`src/rtl/nibble_seq_logic_8_pkg.sv`:
```
// Shared definitions for the time-multiplexed 8-bit logic unit:
// slice width, operation codes and FSM state encoding.
package nibble_seq_logic_8_pkg;

  localparam int W_NIB  = 4;
  localparam int W_WORD = 2 * W_NIB;

  typedef enum logic [1:0] {
    OP_AND  = 2'd0,
    OP_OR   = 2'd1,
    OP_XOR  = 2'd2,
    OP_NAND = 2'd3
  } op_e;

  typedef enum logic [1:0] {
    IDLE = 2'd0,
    LO   = 2'd1,
    HI   = 2'd2,
    DONE = 2'd3
  } state_e;

endpackage

```
`src/rtl/nibble_seq_logic_8_if.sv`:
```
// Operand/result handshake bundle: upstream/downstream side is the master,
// the logic unit is the slave.
interface nibble_seq_logic_8_if;
  import nibble_seq_logic_8_pkg::*;

  logic [W_WORD-1:0] a;
  logic [W_WORD-1:0] b;
  logic [1:0]        op;
  logic              in_valid;
  logic              in_ready;
  logic [W_WORD-1:0] out;
  logic              zero;
  logic              out_valid;
  logic              out_ready;

  modport master (
    output a, b, op, in_valid, out_ready,
    input  in_ready, out, zero, out_valid
  );

  modport slave (
    input  a, b, op, in_valid, out_ready,
    output in_ready, out, zero, out_valid
  );

endinterface

```
`src/rtl/nibble_seq_logic_8_logic_4.sv`:
```
// Combinational 4-bit slice applying the selected bitwise operation.
module logic_4
  import nibble_seq_logic_8_pkg::*;
(
  input  logic [W_NIB-1:0] i_a,
  input  logic [W_NIB-1:0] i_b,
  input  op_e              i_op,
  output logic [W_NIB-1:0] o_out
);

  always_comb begin
    o_out = '0;
    case (i_op)
      OP_AND:  o_out = i_a & i_b;
      OP_OR:   o_out = i_a | i_b;
      OP_XOR:  o_out = i_a ^ i_b;
      OP_NAND: o_out = ~(i_a & i_b);
      default: o_out = '0;
    endcase
  end

endmodule

```
`src/rtl/nibble_seq_logic_8.sv`:
```
// 8-bit bitwise logic unit built from one 4-bit slice used twice:
// low nibble in LO, high nibble in HI, result held in DONE until consumed.
module nibble_seq_logic_8
  import nibble_seq_logic_8_pkg::*;
(
  input  logic                 clk,
  input  logic                 rst,
  nibble_seq_logic_8_if.slave  bus
);

  state_e            r_state;
  logic [W_WORD-1:0] r_a;
  logic [W_WORD-1:0] r_b;
  op_e               r_op;
  logic [W_WORD-1:0] r_out;
  logic              r_zero;
  logic              r_out_valid;

  logic [W_NIB-1:0]  w_a_nib;
  logic [W_NIB-1:0]  w_b_nib;
  logic [W_NIB-1:0]  w_slice;

  // Only HI needs the upper nibble; every other state presents the lower one.
  assign w_a_nib = (r_state == HI) ? r_a[W_WORD-1:W_NIB] : r_a[W_NIB-1:0];
  assign w_b_nib = (r_state == HI) ? r_b[W_WORD-1:W_NIB] : r_b[W_NIB-1:0];

  logic_4 u_slice (
    .i_a   (w_a_nib),
    .i_b   (w_b_nib),
    .i_op  (r_op),
    .o_out (w_slice)
  );

  always_ff @(posedge clk) begin
    if (rst) begin
      r_state     <= IDLE;
      r_a         <= '0;
      r_b         <= '0;
      r_op        <= OP_AND;
      r_out       <= '0;
      r_zero      <= 1'b0;
      r_out_valid <= 1'b0;
    end else begin
      case (r_state)
        IDLE: begin
          if (bus.in_valid) begin
            r_a     <= bus.a;
            r_b     <= bus.b;
            r_op    <= op_e'(bus.op);
            r_state <= LO;
          end
        end
        LO: begin
          r_out[W_NIB-1:0] <= w_slice;
          r_state          <= HI;
        end
        HI: begin
          r_out[W_WORD-1:W_NIB] <= w_slice;
          r_zero                <= ({w_slice, r_out[W_NIB-1:0]} == '0);
          r_out_valid           <= 1'b1;
          r_state               <= DONE;
        end
        DONE: begin
          if (bus.out_ready) begin
            r_out_valid <= 1'b0;
            r_state     <= IDLE;
          end
        end
        default: r_state <= IDLE;
      endcase
    end
  end

  assign bus.in_ready  = (r_state == IDLE);
  assign bus.out       = r_out;
  assign bus.zero      = r_zero;
  assign bus.out_valid = r_out_valid;

endmodule

```
`src/flat_wrapper.sv`:
```
// flat-port wrapper written by rule: the top's interface ports become plain ports
module nibble_seq_logic_8_flat import nibble_seq_logic_8_pkg::*;
  (clk, rst, bus_a, bus_b, bus_op, bus_in_valid, bus_out_ready, bus_in_ready, bus_out, bus_zero, bus_out_valid);
  nibble_seq_logic_8_if bus_i ();
  input  logic clk;
  input  logic rst;
  input wire logic [$bits(bus_i.a)-1:0] bus_a;
  input wire logic [$bits(bus_i.b)-1:0] bus_b;
  input wire logic [$bits(bus_i.op)-1:0] bus_op;
  input wire logic [$bits(bus_i.in_valid)-1:0] bus_in_valid;
  input wire logic [$bits(bus_i.out_ready)-1:0] bus_out_ready;
  output wire logic [$bits(bus_i.in_ready)-1:0] bus_in_ready;
  output wire logic [$bits(bus_i.out)-1:0] bus_out;
  output wire logic [$bits(bus_i.zero)-1:0] bus_zero;
  output wire logic [$bits(bus_i.out_valid)-1:0] bus_out_valid;
  assign bus_i.a = bus_a;
  assign bus_i.b = bus_b;
  assign bus_i.op = bus_op;
  assign bus_i.in_valid = bus_in_valid;
  assign bus_i.out_ready = bus_out_ready;
  assign bus_in_ready = bus_i.in_ready;
  assign bus_out = bus_i.out;
  assign bus_zero = bus_i.zero;
  assign bus_out_valid = bus_i.out_valid;
  nibble_seq_logic_8 u_core (.clk(clk), .rst(rst), .bus(bus_i));
endmodule
```
`config.mk`:
```
export PLATFORM = ihp-sg13g2
export DESIGN_NAME = nibble_seq_logic_8_flat
export DESIGN_NICKNAME = d
export VERILOG_FILES = /design/src/rtl/nibble_seq_logic_8_pkg.sv /design/src/rtl/nibble_seq_logic_8_if.sv /design/src/rtl/nibble_seq_logic_8_logic_4.sv /design/src/rtl/nibble_seq_logic_8.sv /design/src/flat_wrapper.sv
export SDC_FILE = /design/constraint.sdc
export NUM_CORES = 1
export LEC_CHECK = 0
export ABC_CLOCK_PERIOD_IN_PS = 2900
export BUFFER_PORTS_ARGS = -buffer_cell sg13g2_buf_2
export CAP_MARGIN = 20
export CORE_MARGIN = 25
export CORE_UTILIZATION = 60
export CTS_BUF_LIST = sg13g2_buf_16
export DETAILED_ROUTE_END_ITERATION = 16
export PLACE_DENSITY = 0.95
export SETUP_SLACK_MARGIN = 0.02
export SYNTH_ARGS = -nofsm -noshare
export SYNTH_HDL_FRONTEND = slang
export SYNTH_SLANG_ARGS = --single-unit
```
`constraint.sdc`:
```
create_clock -name clk -period 2.9 [get_ports clk]
set_clock_uncertainty 0.05 [all_clocks]
set_input_delay 0.58 -clock clk [delete_from_list [all_inputs] [get_ports clk]]
set_output_delay 0.58 -clock clk [all_outputs]
set_load 0.05 [all_outputs]
```
==> metrics.yaml, run 1 <==
job:
  drv_cap: 0
finish:
  diodes: 0
  fill_cells: 185
  postLayoutCellArea_um2: 4050
  drive_gt1_frac: 0.151
  final_common_cell: "nand2_1"
  final_nets: 313
  finish.utilization: 0.833
  layout.cells.non_filler: 291
  syn_to_final_growth_pct: 29.4
  layout_common_cells: "nand2_1, buf_2, a21oi_1"
global_route:
  grtUsageTotal: 0.0612
  antenna_found_initial: 0
  grt_max_degree: 9
  grt_pass1_vias: 1634
  grt_pass1_wl_um: 9680
  overflow: 0
setup_path:
  rrSetupSlack_ns: 1.43
  reg2reg_depth: 8
  cp.arrival_ns: 1.44
  worst-path-max-fanout: 8
  reg2reg_to: "u_core.bus.out[2]$_SDFFE_PP0P_"
  critPathLaunchType: "flop"
  critPathKind: "flop to flop"
  end_kind: "flop"
  required_ns: 2.88
  r2r_start: "u_core.r_state[1]$_SDFFE_PP0P_"
timing:
  max_freq_ghz: 0.681
  setup_viol: 0
  fin_crit_sh: 0.506
  drv_fanout: 0
  rsz0062_at_grt: "false"
  tns_ns: 0
  timing.final.hold_violations: 0
  finalCriticalPeriod_ns: 1.47
  slew_violations: 0
  slew_headroom: 0.907
  tightest_slew_ns: 0.234
drt:
  wl_metal2_um: 3260
  wl_um: 6020
  wl_metal3_um: 2450
  wire_per_inst_um: 20.7
  viasPerCell: 5.59
  drtAntennaViolNets: 0
  via_count: 1627
  first_pass_iters: 4
  drc: 0
  dr_wl_metal4_um: 309
  first_iter_violations: 107
clock_network:
  holdBufCountCts: 0
  htreeDepth: 3
  clock-sinks: 30
  path_clk_slew_ns: 0.02
  cts-root-buf: "buf_16"
  cts_made_buffers: 9
  cts_tree: "done"
  clock_path_buffers: 2
  clk_latency_ns: 0.16
  cts_resized: 0
  cts_setup_buffers: 0
placement:
  dp_hpwl_um: 4780
  finalWeightedCongestion: 0.472
  placed_cell_area_um2: 3630
  port_buffers: 32
  dp.cells: 280
worst_hold_path:
  hold_depth: 2
  min_from: "u_core.bus.out[4]$_SDFFE_PP0P_"
  min_path_type: "flop to flop"
  min_delay_worst_endpoint: "u_core.bus.out[4]$_SDFFE_PP0P_"
power_and_ir_drop:
  ir_drop_mv: 3.84
  power.density_nw_per_um2: 329
  power.leakage_nw: 82.0
synth:
  yosysUniqueCellTypes: 28
  syn_area_um2: 3130
  synth_top_area_share: 0.469
  ys_warn_count: 1
  yosysSeqAreaShare: 0.469
  avgSynthCellArea_um2: 14.6
  synthTopCellsByArea: "dfrbpq_1, nand2_1, a21oi_1"
  yosysTopAreaCell: "dfrbpq_1"
  yosys_register_bits: 30
  synthCells: 214
floorplan:
  core-area_um2: 4870
  num_rows: 18
  die_h_um: 122
  die_w_um: 122
  fp.dieArea_um2: 14900
  io-pin-count: 33
  start_util: 0.644
  taps: 0
status:
  status: "finished, final reports clean"
## synthesized netlist by cell type
master and number:
nand2b_1 2, dfrbpq_1 30, a221oi_1 1, and2_1 4, nor2b_1 2, buf_1 5
nor4_1 1, buf_4 2, nor2_1 15, nand3b_1 1, and3_1 1, o21ai_1 9
buf_2 3, mux2_1 7, nand2_1 60, or3_1 6, a21oi_1 31, inv_1 4
nor3_1 11, a22oi_1 6, nor2b_2 1, buf_8 1, a21o_1 1, or2_1 1
nand2b_2 1, nor3_2 1, nand3_1 6, tiehi 1
## registers in the layout (all words and copies together), names as in the netlist
register,cells
u_core.r_op,2
u_core.r_b,8
u_core.bus.out_valid,1
u_core.r_state,2
u_core.bus.zero,1
u_core.bus.out,8
u_core.r_a,8
## cells by family after synthesis
logic type      after synthesis  synth area share
compound gates               48             0.145
buf+inv                      15            0.0440
flops                        30             0.469
mux                           7            0.0405
other cells                   1           0.00232
simple gates                113             0.299
## report_power, final
group,switching [W],internal (W)
Combinational,0.0000753,0.0000505
Sequential,0.0000165,0.000592
Clock,0.000148,0.000451
## through the flow
step / hold WS (ns) / setup slack [ns] / power, W
final: 0.246 / 1.43 / 0.00133
after global routing: 0.265 / 1.31 / 0.00138
after CTS: 0.247 / 1.45 / 0.00134
after detailed placement: 0.240 / 1.45 / 0.000736
after global placement: 0.239 / 1.50 / 0.000732
after floorplan: 0.237 / 1.52 / 0.000702
## worst max path at each step
stage	start	endpoint	slack [ns]	cells past startpoint
detailed placement	u_core.r_state[1]$_SDFFE_PP0P_	u_core.bus.out[2]$_SDFFE_PP0P_	1.45	8
global placement	bus_in_valid	u_core.r_a[5]$_SDFFE_PP0P_	1.50	6
global route	u_core.r_state[1]$_SDFFE_PP0P_	u_core.bus.out[2]$_SDFFE_PP0P_	1.31	8
finish	u_core.r_state[1]$_SDFFE_PP0P_	u_core.bus.out[2]$_SDFFE_PP0P_	1.43	8
floorplan	u_core.r_state[1]$_SDFFE_PP0P_	u_core.r_a[7]$_SDFFE_PP0P_	1.52	5
CTS	u_core.r_state[1]$_SDFFE_PP0P_	u_core.bus.out[2]$_SDFFE_PP0P_	1.45	8
## routing by layer
layer   share of wire  vias to the layer above  GRT usage
Metal1              -                      879          -
Metal4          0.051                        0          0
Metal2           0.54                      708      0.168
Metal5              0                        -          0
Metal3           0.41                       40     0.0867
## critical path: stages (launching register included)
cell      delay [ns]
dfrbpq_1        0.26
nand2b_2        0.13
buf_1           0.15
buf_1           0.15
mux2_1          0.19
mux2_1          0.17
nor2_1          0.09
nand2_1         0.08
a21oi_1         0.08
## area by class of cell
cell class / count / area, um^2 / share of cell area
Inverter: 4 / 21.8 / 0.00537
Clock inverter: 2 / 10.9 / 0.00269
Sequential cell: 30 / 1470 / 0.363
Timing Repair Buffer: 48 / 406 / 0.100
Tie cell: 30 / 218 / 0.0537
Clock buffer: 9 / 408 / 0.101
Multi-Input combinational cell: 168 / 1520 / 0.375
(Power assumes the default switching activity.)
==> run 2, diff against run 1 <==
- ABC_AREA: not set -> 1
- ABC_CLOCK_PERIOD_IN_PS: 2900 -> 1350
- CORE_UTILIZATION: 60 -> 50
- PLACE_DENSITY: 0.95 -> 0.88
- clock period: 2.9 -> 1.35 ns (I/O delays scaled with it)
==> run 2 against run 1 <==
Effect of this change: critical endpoint is now u_core.bus.zero$_SDFFE_PP0P_; sequential power rose by 120%; clock-buffer cell count did not move; critical path type unchanged; highest routed layer unchanged; wire length fell by 14%; critical path depth rose by 2; cell area fell by 6.0%; first-iteration DRC count fell by 67%; setup slack got worse by 1.3 ns.
==> metrics.yaml, run 2 <==
power_and_ir_drop:
  finalPower_w: 0.00298  # +120%
  ir_drop_mv: 4.07  # +6.1%
  power.leakage_nw: 125  # +53%
  power.density_nw_per_um2: 782  # +140%
finish:
  layout_common_cells: "buf_2, dfrbpq_1, tiehi"
  drive_gt1_frac: 0.270  # +0.118
  fill_cells: 254  # +37%
  diodes: 0  # unchanged
  final_common_cell: "buf_2"
  final_nets: 289  # -7.7%
  syn_to_final_growth_pct: 33.2
floorplan:
  fp.dieArea_um2: 15800  # +5.6%
  core-area_um2: 5380  # +11%
  io-pin-count: 33  # unchanged
  start_util: 0.532  # -0.112
  taps: 0  # unchanged
  die_h_um: 126  # +2.7%
  die_w_um: 126  # +2.7%
  num_rows: 19  # +1
synth:
  synthCells: 187  # -13%
  syn_area_um2: 2860  # -8.7%
  synth_mux_area_frac: 0  # -0.0405
  synthTopCellsByArea: "dfrbpq_1, a21oi_1, o21ai_1"
  yosysUniqueCellTypes: 21  # -25%
  synth_simple_gate_area_frac: 0.206  # -0.0926
  synth_comb_area_leader: "simple AND/OR/NAND/NOR gates"
  yosysSeqAreaShare: 0.514  # +0.0449
  yosys_register_bits: 30  # unchanged
  synth_top_area_share: 0.514  # +0.0449
  avgSynthCellArea_um2: 15.3  # +4.4%
  synthTopCellsByCount: "dfrbpq_1, a21oi_1, o21ai_1, inv_1, nand2_1"
  ys_warn_count: 1  # unchanged
  yosys_most_used_dff: "dfrbpq_1"
  yosysMostFrequentCell: "dfrbpq_1"
  yosysTopAreaCell: "dfrbpq_1"
  synth-compound-area-share: 0.186  # +0.0406
  synth-xor-area-share: 0  # unchanged
setup_path:
  cp_common_cell: "nand2_2"
  critPathLaunchType: "flop"
  worstPathCellList: "buf_1 -> nand3_1 -> nand2_2 -> nand2_1 -> nand2_1 -> nand3_1 -> nand2_2 -> nor2b_2 -> nand2_2 -> a21oi_2"
  cp.arrival_ns: 1.19  # -0.25 ns
  end_kind: "flop"
  worst-path-max-fanout: 7  # -1
  slowest_stage: "dfrbpq_1"
  cpPeakStageDelay_ns: 0.21  # -0.05 ns
  critPathKind: "flop to flop"
  required_ns: 1.34  # -1.54 ns
global_route:
  antenna_found_initial: 0  # unchanged
  grtUsageTotal: 0.0496  # -0.0116
  grt_pass1_vias: 1393  # -15%
  overflow: 0  # unchanged
  grt_pass1_wl_um: 8500  # -12%
  grt_max_degree: 9  # unchanged
timing:
  slew_violations: 0  # unchanged
  drv_fanout: 0  # unchanged
  postLayoutSetupSlackWorst_ns: 0.145  # -1.29 ns
  slew_headroom: 0.922  # +0.0154
  fin_crit_sh: 0.893  # +0.386
  tightest_slew_ns: 0.195  # -0.0387 ns
  max_freq_ghz: 0.830  # +22%
  tns_ns: 0  # unchanged
  rsz0062_at_grt: "false"
  timing.final.hold_violations: 0  # unchanged
  setup_viol: 0  # unchanged
  finalCriticalPeriod_ns: 1.21  # -0.263 ns
clock_network:
  clock_path_buffers: 2  # unchanged
  cts_made_buffers: 9  # unchanged
  path_clk_slew_ns: 0.02  # about the same
  cts-root-buf: "buf_16"
  holdBufCountCts: 0  # unchanged
  clk_latency_ns: 0.16  # about the same
  htreeDepth: 3  # unchanged
  cts_tree: "done"
  clock-sinks: 30  # unchanged
drt:
  drc: 0  # unchanged
  drtAntennaViolNets: 0  # unchanged
  first_iter_violations: 35  # -67%
  via_count: 1361  # -16%
  first_pass_iters: 4  # unchanged
  wire_per_inst_um: 19.4  # -6.0%
  viasPerCell: 5.10  # -8.8%
  wl_um: 5190  # -14%
placement:
  finalWeightedCongestion: 0.500  # +6.0%
  port_buffers: 32  # unchanged
  preCtsSetupSlack_ns: 0.113  # -1.34 ns
  dp_hpwl_um: 4170  # -13%
status:
  status: "finished, final reports clean"
job:
  drv_cap: 0  # unchanged
worst_hold_path:
  min_path_type: "primary input to flop"
## run 2: worst paths after layout
| check | from | endpoint | slack (ns) | cells past startpoint |
|---|---|---|---|---|
| min reg2reg | u_core.r_b[5]$_SDFFE_PP0P_ | u_core.r_b[5]$_SDFFE_PP0P_ | 0.24 | 2 |
| min | rst | u_core.bus.zero$_SDFFE_PP0P_ | 0.22 | 2 |
| max reg2reg | u_core.r_state[1]$_SDFFE_PP0P_ | u_core.bus.zero$_SDFFE_PP0P_ | 0.14 | 10 |
| max | u_core.r_state[1]$_SDFFE_PP0P_ | u_core.bus.zero$_SDFFE_PP0P_ | 0.14 | 10 |
## run 2: logic make-up (layout without fill, tap and decap cells)
| kind of cell | Yosys count | after routing |
|---|---|---|
| AO/OA/AOI/OAI | 58 | 58 |
| buffers and inverters | 34 | 85 |
| AND/OR/NAND/NOR | 64 | 64 |
| other | 1 | 30 |
| flip-flops | 30 | 30 |
## run 2: report_power, final
group,switching (W),internal (W)
sequential,0.0000373,0.00132
clock,0.000312,0.000969
combinational,0.000221,0.000124
## run 2: critical path, delay by kind of cell, from the launching register on
kind,cells,cell delay (ns)
flip-flops,1,0.21
AO/OA/AOI/OAI,1,0.04
AND/OR/NAND/NOR,8,0.63
buffers and inverters,1,0.15
## run 2: repair_timing
item                       CTS  global route
gates resized for setup      0             1
setup endpoints to repair    0             4
setup buffers                0             1
## run 2: area by class of cell
cell class / count / area [um^2] / share of cell area
clock buffers: 9 / 408 / 0.107
clock inverters: 2 / 10.9 / 0.00286
inverters: 25 / 143 / 0.0376
multi-input cells: 122 / 1120 / 0.295
flip-flops and latches: 30 / 1470 / 0.386
tie cells: 30 / 218 / 0.0571
repair buffers: 49 / 435 / 0.114
## run 2: through the flow
step / hold WS (ns) / std cells / cell area [um^2] / util
finish: 0.216 / 267 / 3810 / 0.709
global route: 0.213 / 267 / 3810 / 0.709
CTS: 0.210 / 266 / 3780 / 0.703
detailed placement: 0.230 / 255 / 3360 / 0.626
global placement: 0.230 / 255 / 3360 / 0.626
floorplan: 0.216 / 216 / 3070 / -
## run 2: metal layers
metal | vias to the layer above | wire length (um) | track usage
Metal1 | 764 | - | -
Metal2 | 581 | 2930 | 0.132
Metal3 | 16 | 2140 | 0.0731
Metal4 | 0 | 117 | 0
Metal5 | - | 0 | 0
==> run 3, diff against run 2 <==
- ABC_CLOCK_PERIOD_IN_PS: 1350 -> not set
- clock period: 1.35 -> 1.1 ns (I/O delays scaled with it)
==> run 3 against run 2 <==
Effect of this change: the flow now finishes with violations (setup timing); global-route usage up 0.55 points; fmax up 3.8%; via count grew 8.2%; first-iteration DRC count increased to 2.8 times the previous value; hold slack got worse by 0.059 ns; wire length increased by 17%; critical path depth grew 1; utilization grew 5.4 points; register-to-register slack got worse by 0.21 ns; combinational power is 51% higher.
==> metrics.yaml, run 3 (synthesis results as in run 2) <==
status:
  status: "finished with violations"
  violations: "setup timing"
global_route:
  grtUsageTotal: 0.0551  # +0.00552
  grt_pass1_vias: 1548  # +11%
  grt_max_degree: 9  # unchanged
  grt_pass1_wl_um: 9450  # +11%
  antenna_found_initial: 0  # unchanged
  overflow: 0  # unchanged
timing:
  setup_viol: 3  # +3
  finalCriticalPeriod_ns: 1.16  # -0.0445 ns
  fin_crit_sh: 1.05  # +0.162
  slew_headroom: 0.875  # -0.0469
  slew_violations: 0  # unchanged
  tightest_slew_ns: 0.313  # +0.118 ns
  rsz0062_at_grt: "true"
  fin_hold_ws_ns: 0.158  # -0.0585 ns
  max_freq_ghz: 0.862  # +3.8%
  tns_ns: -0.151  # -0.151 ns
  timing.final.hold_violations: 0  # unchanged
  drv_fanout: 0  # unchanged
  postLayoutSetupSlackWorst_ns: -0.0605  # -0.205 ns
clock_network:
  clock_path_buffers: 2  # unchanged
  cts_tree: "done"
  clock-sinks: 30  # unchanged
  path_clk_slew_ns: 0.02  # about the same
  htreeDepth: 3  # unchanged
  cts_made_buffers: 9  # unchanged
  holdBufCountCts: 0  # unchanged
  cts-root-buf: "buf_16"
  clk_latency_ns: 0.16  # about the same
floorplan:
  io-pin-count: 33  # unchanged
  core-area_um2: 5380  # unchanged
  start_util: 0.532  # unchanged
  taps: 0  # unchanged
  num_rows: 19  # unchanged
  fp.dieArea_um2: 15800  # unchanged
  die_w_um: 126  # unchanged
  die_h_um: 126  # unchanged
finish:
  final_common_cell: "buf_2"
  diodes: 0  # unchanged
  layout_common_cells: "buf_2, tiehi, o21ai_1, dfrbpq_1"
  syn_to_final_growth_pct: 43.5
  drive_gt1_frac: 0.357  # +0.0872
  final_nets: 305  # +5.5%
  fill_cells: 228  # -10%
  layout.cells.non_filler: 283  # +6.0%
power_and_ir_drop:
  ir_drop_mv: 3.98  # -2.2%
  power.leakage_nw: 116  # -7.8%
  power.density_nw_per_um2: 920  # +18%
  finalPower_w: 0.00377  # +27%
drt:
  wl_um: 6090  # +17%
  viasPerCell: 5.20  # +2.0%
  first_pass_iters: 4  # unchanged
  drtAntennaViolNets: 0  # unchanged
  drc: 0  # unchanged
  wire_per_inst_um: 21.5  # +11%
  via_count: 1472  # +8.2%
  first_iter_violations: 98  # +180%
placement:
  preCtsSetupSlack_ns: -0.0415  # -0.154 ns
  finalWeightedCongestion: 0.489  # -2.3%
  dp.cells: 265  # +3.9%
  dp_hpwl_um: 4360  # +4.6%
  port_buffers: 32  # unchanged
setup_path:
  critPathLaunchType: "flop"
  required_ns: 1.09  # -0.25 ns
  slowest_stage: "dfrbpq_2"
  r2r_start: "u_core.r_state[0]$_SDFFE_PP0P_"
  rrSetupSlack_ns: -0.06  # -0.21 ns
  worstPathCellList: "buf_8 -> nor2_2 -> buf_1 -> nand2_2 -> nand2_2 -> nand2_1 -> nand2_1 -> nand3_1 -> nor2b_2 -> nand2_2 -> a21oi_2"
  worst-path-max-fanout: 4  # -3
  cp.arrival_ns: 1.15  # -0.04 ns
  cpPeakStageDelay_ns: 0.20  # about the same
  cp_common_cell: "nand2_2"
  end_kind: "flop"
  critPathKind: "flop to flop"
  reg2reg_to: "u_core.bus.zero$_SDFFE_PP0P_"
  reg2reg_depth: 11  # +1
worst_hold_path:
  hold_depth: 2  # unchanged
  min_delay_worst_endpoint: "u_core.bus.zero$_SDFFE_PP0P_"
  min_path_type: "primary input to flop"
  min_from: "rst"
job:
  drv_cap: 0  # unchanged
[run 3: cell types whose count changed in the layout (fill, tap and decap cells not counted), sizes merged]
| cell | before | now |
|---|---|---|
| buf | 58 | 74 |
[run 3: where the power goes]
| part | total (W) | internal (W) | switching [W] |
|---|---|---|---|
| logic | 0.000522 | 0.000210 | 0.000312 |
| registers | 0.00166 | 0.00162 | 0.0000487 |
| clock network | 0.00159 | 0.00119 | 0.000397 |
| total | 0.00377 | 0.00302 | 0.000758 |
[run 3: worst max path at each step]
stage	from	cells past startpoint	to	slack, ns
finish	u_core.r_state[0]$_SDFFE_PP0P_	11	u_core.bus.zero$_SDFFE_PP0P_	-0.06
global route	u_core.r_state[0]$_SDFFE_PP0P_	11	u_core.bus.zero$_SDFFE_PP0P_	-0.11
detailed placement	u_core.r_state[0]$_SDFFE_PP0P_	9	u_core.bus.out[5]$_SDFFE_PP0P_	-0.04
global placement	u_core.r_state[0]$_SDFFE_PP0P_	9	u_core.bus.out[5]$_SDFFE_PP0P_	-0.004
floorplan	u_core.r_state[1]$_SDFFE_PP0P_	6	u_core.r_a[7]$_SDFFE_PP0P_	0.03
CTS	u_core.r_state[0]$_SDFFE_PP0P_	12	u_core.bus.zero$_SDFFE_PP0P_	-0.006
[run 3: worst max-delay path: cells and delay by family, from the launching register on]
kind	cells	cell delay, ns
compound gates	1	0.04
buf+inv	2	0.18
flops	1	0.20
simple gates	8	0.57
[run 3: what timing repair did]
action                                 4_1_cts  5_1_grt
setup endpoints to repair                    9        9
setup buffers                                3        4
resized for setup                           11       17
pin swaps                                    4       10
endpoints found under the hold margin        0        0
[run 3: layout make-up]
class                           count  area [um^2]  share of cell area
Sequential cell                    30         1470               0.359
Clock buffer                        9          408              0.0995
Tie cell                           30          218              0.0531
Clock inverter                      2         10.9             0.00265
Multi-Input combinational cell    122         1180               0.289
Inverter                           25          143              0.0349
Timing Repair Buffer               65          664               0.162
[run 3: layer usage]
| layer | track usage | wire [um] |
|---|---|---|
| Metal4 | 0.00500 | 199 |
| Metal2 | 0.149 | 3630 |
| Metal5 | 0 | 0 |
| Metal3 | 0.0760 | 2260 |
[run 3: per-stage QoR]
stage	utilization	cell area [um^2]
after floorplan	-	3090
after global placement	0.653	3510
after detailed placement	0.653	3510
after CTS	0.742	3990
after global routing	0.763	4100
final	0.763	4100
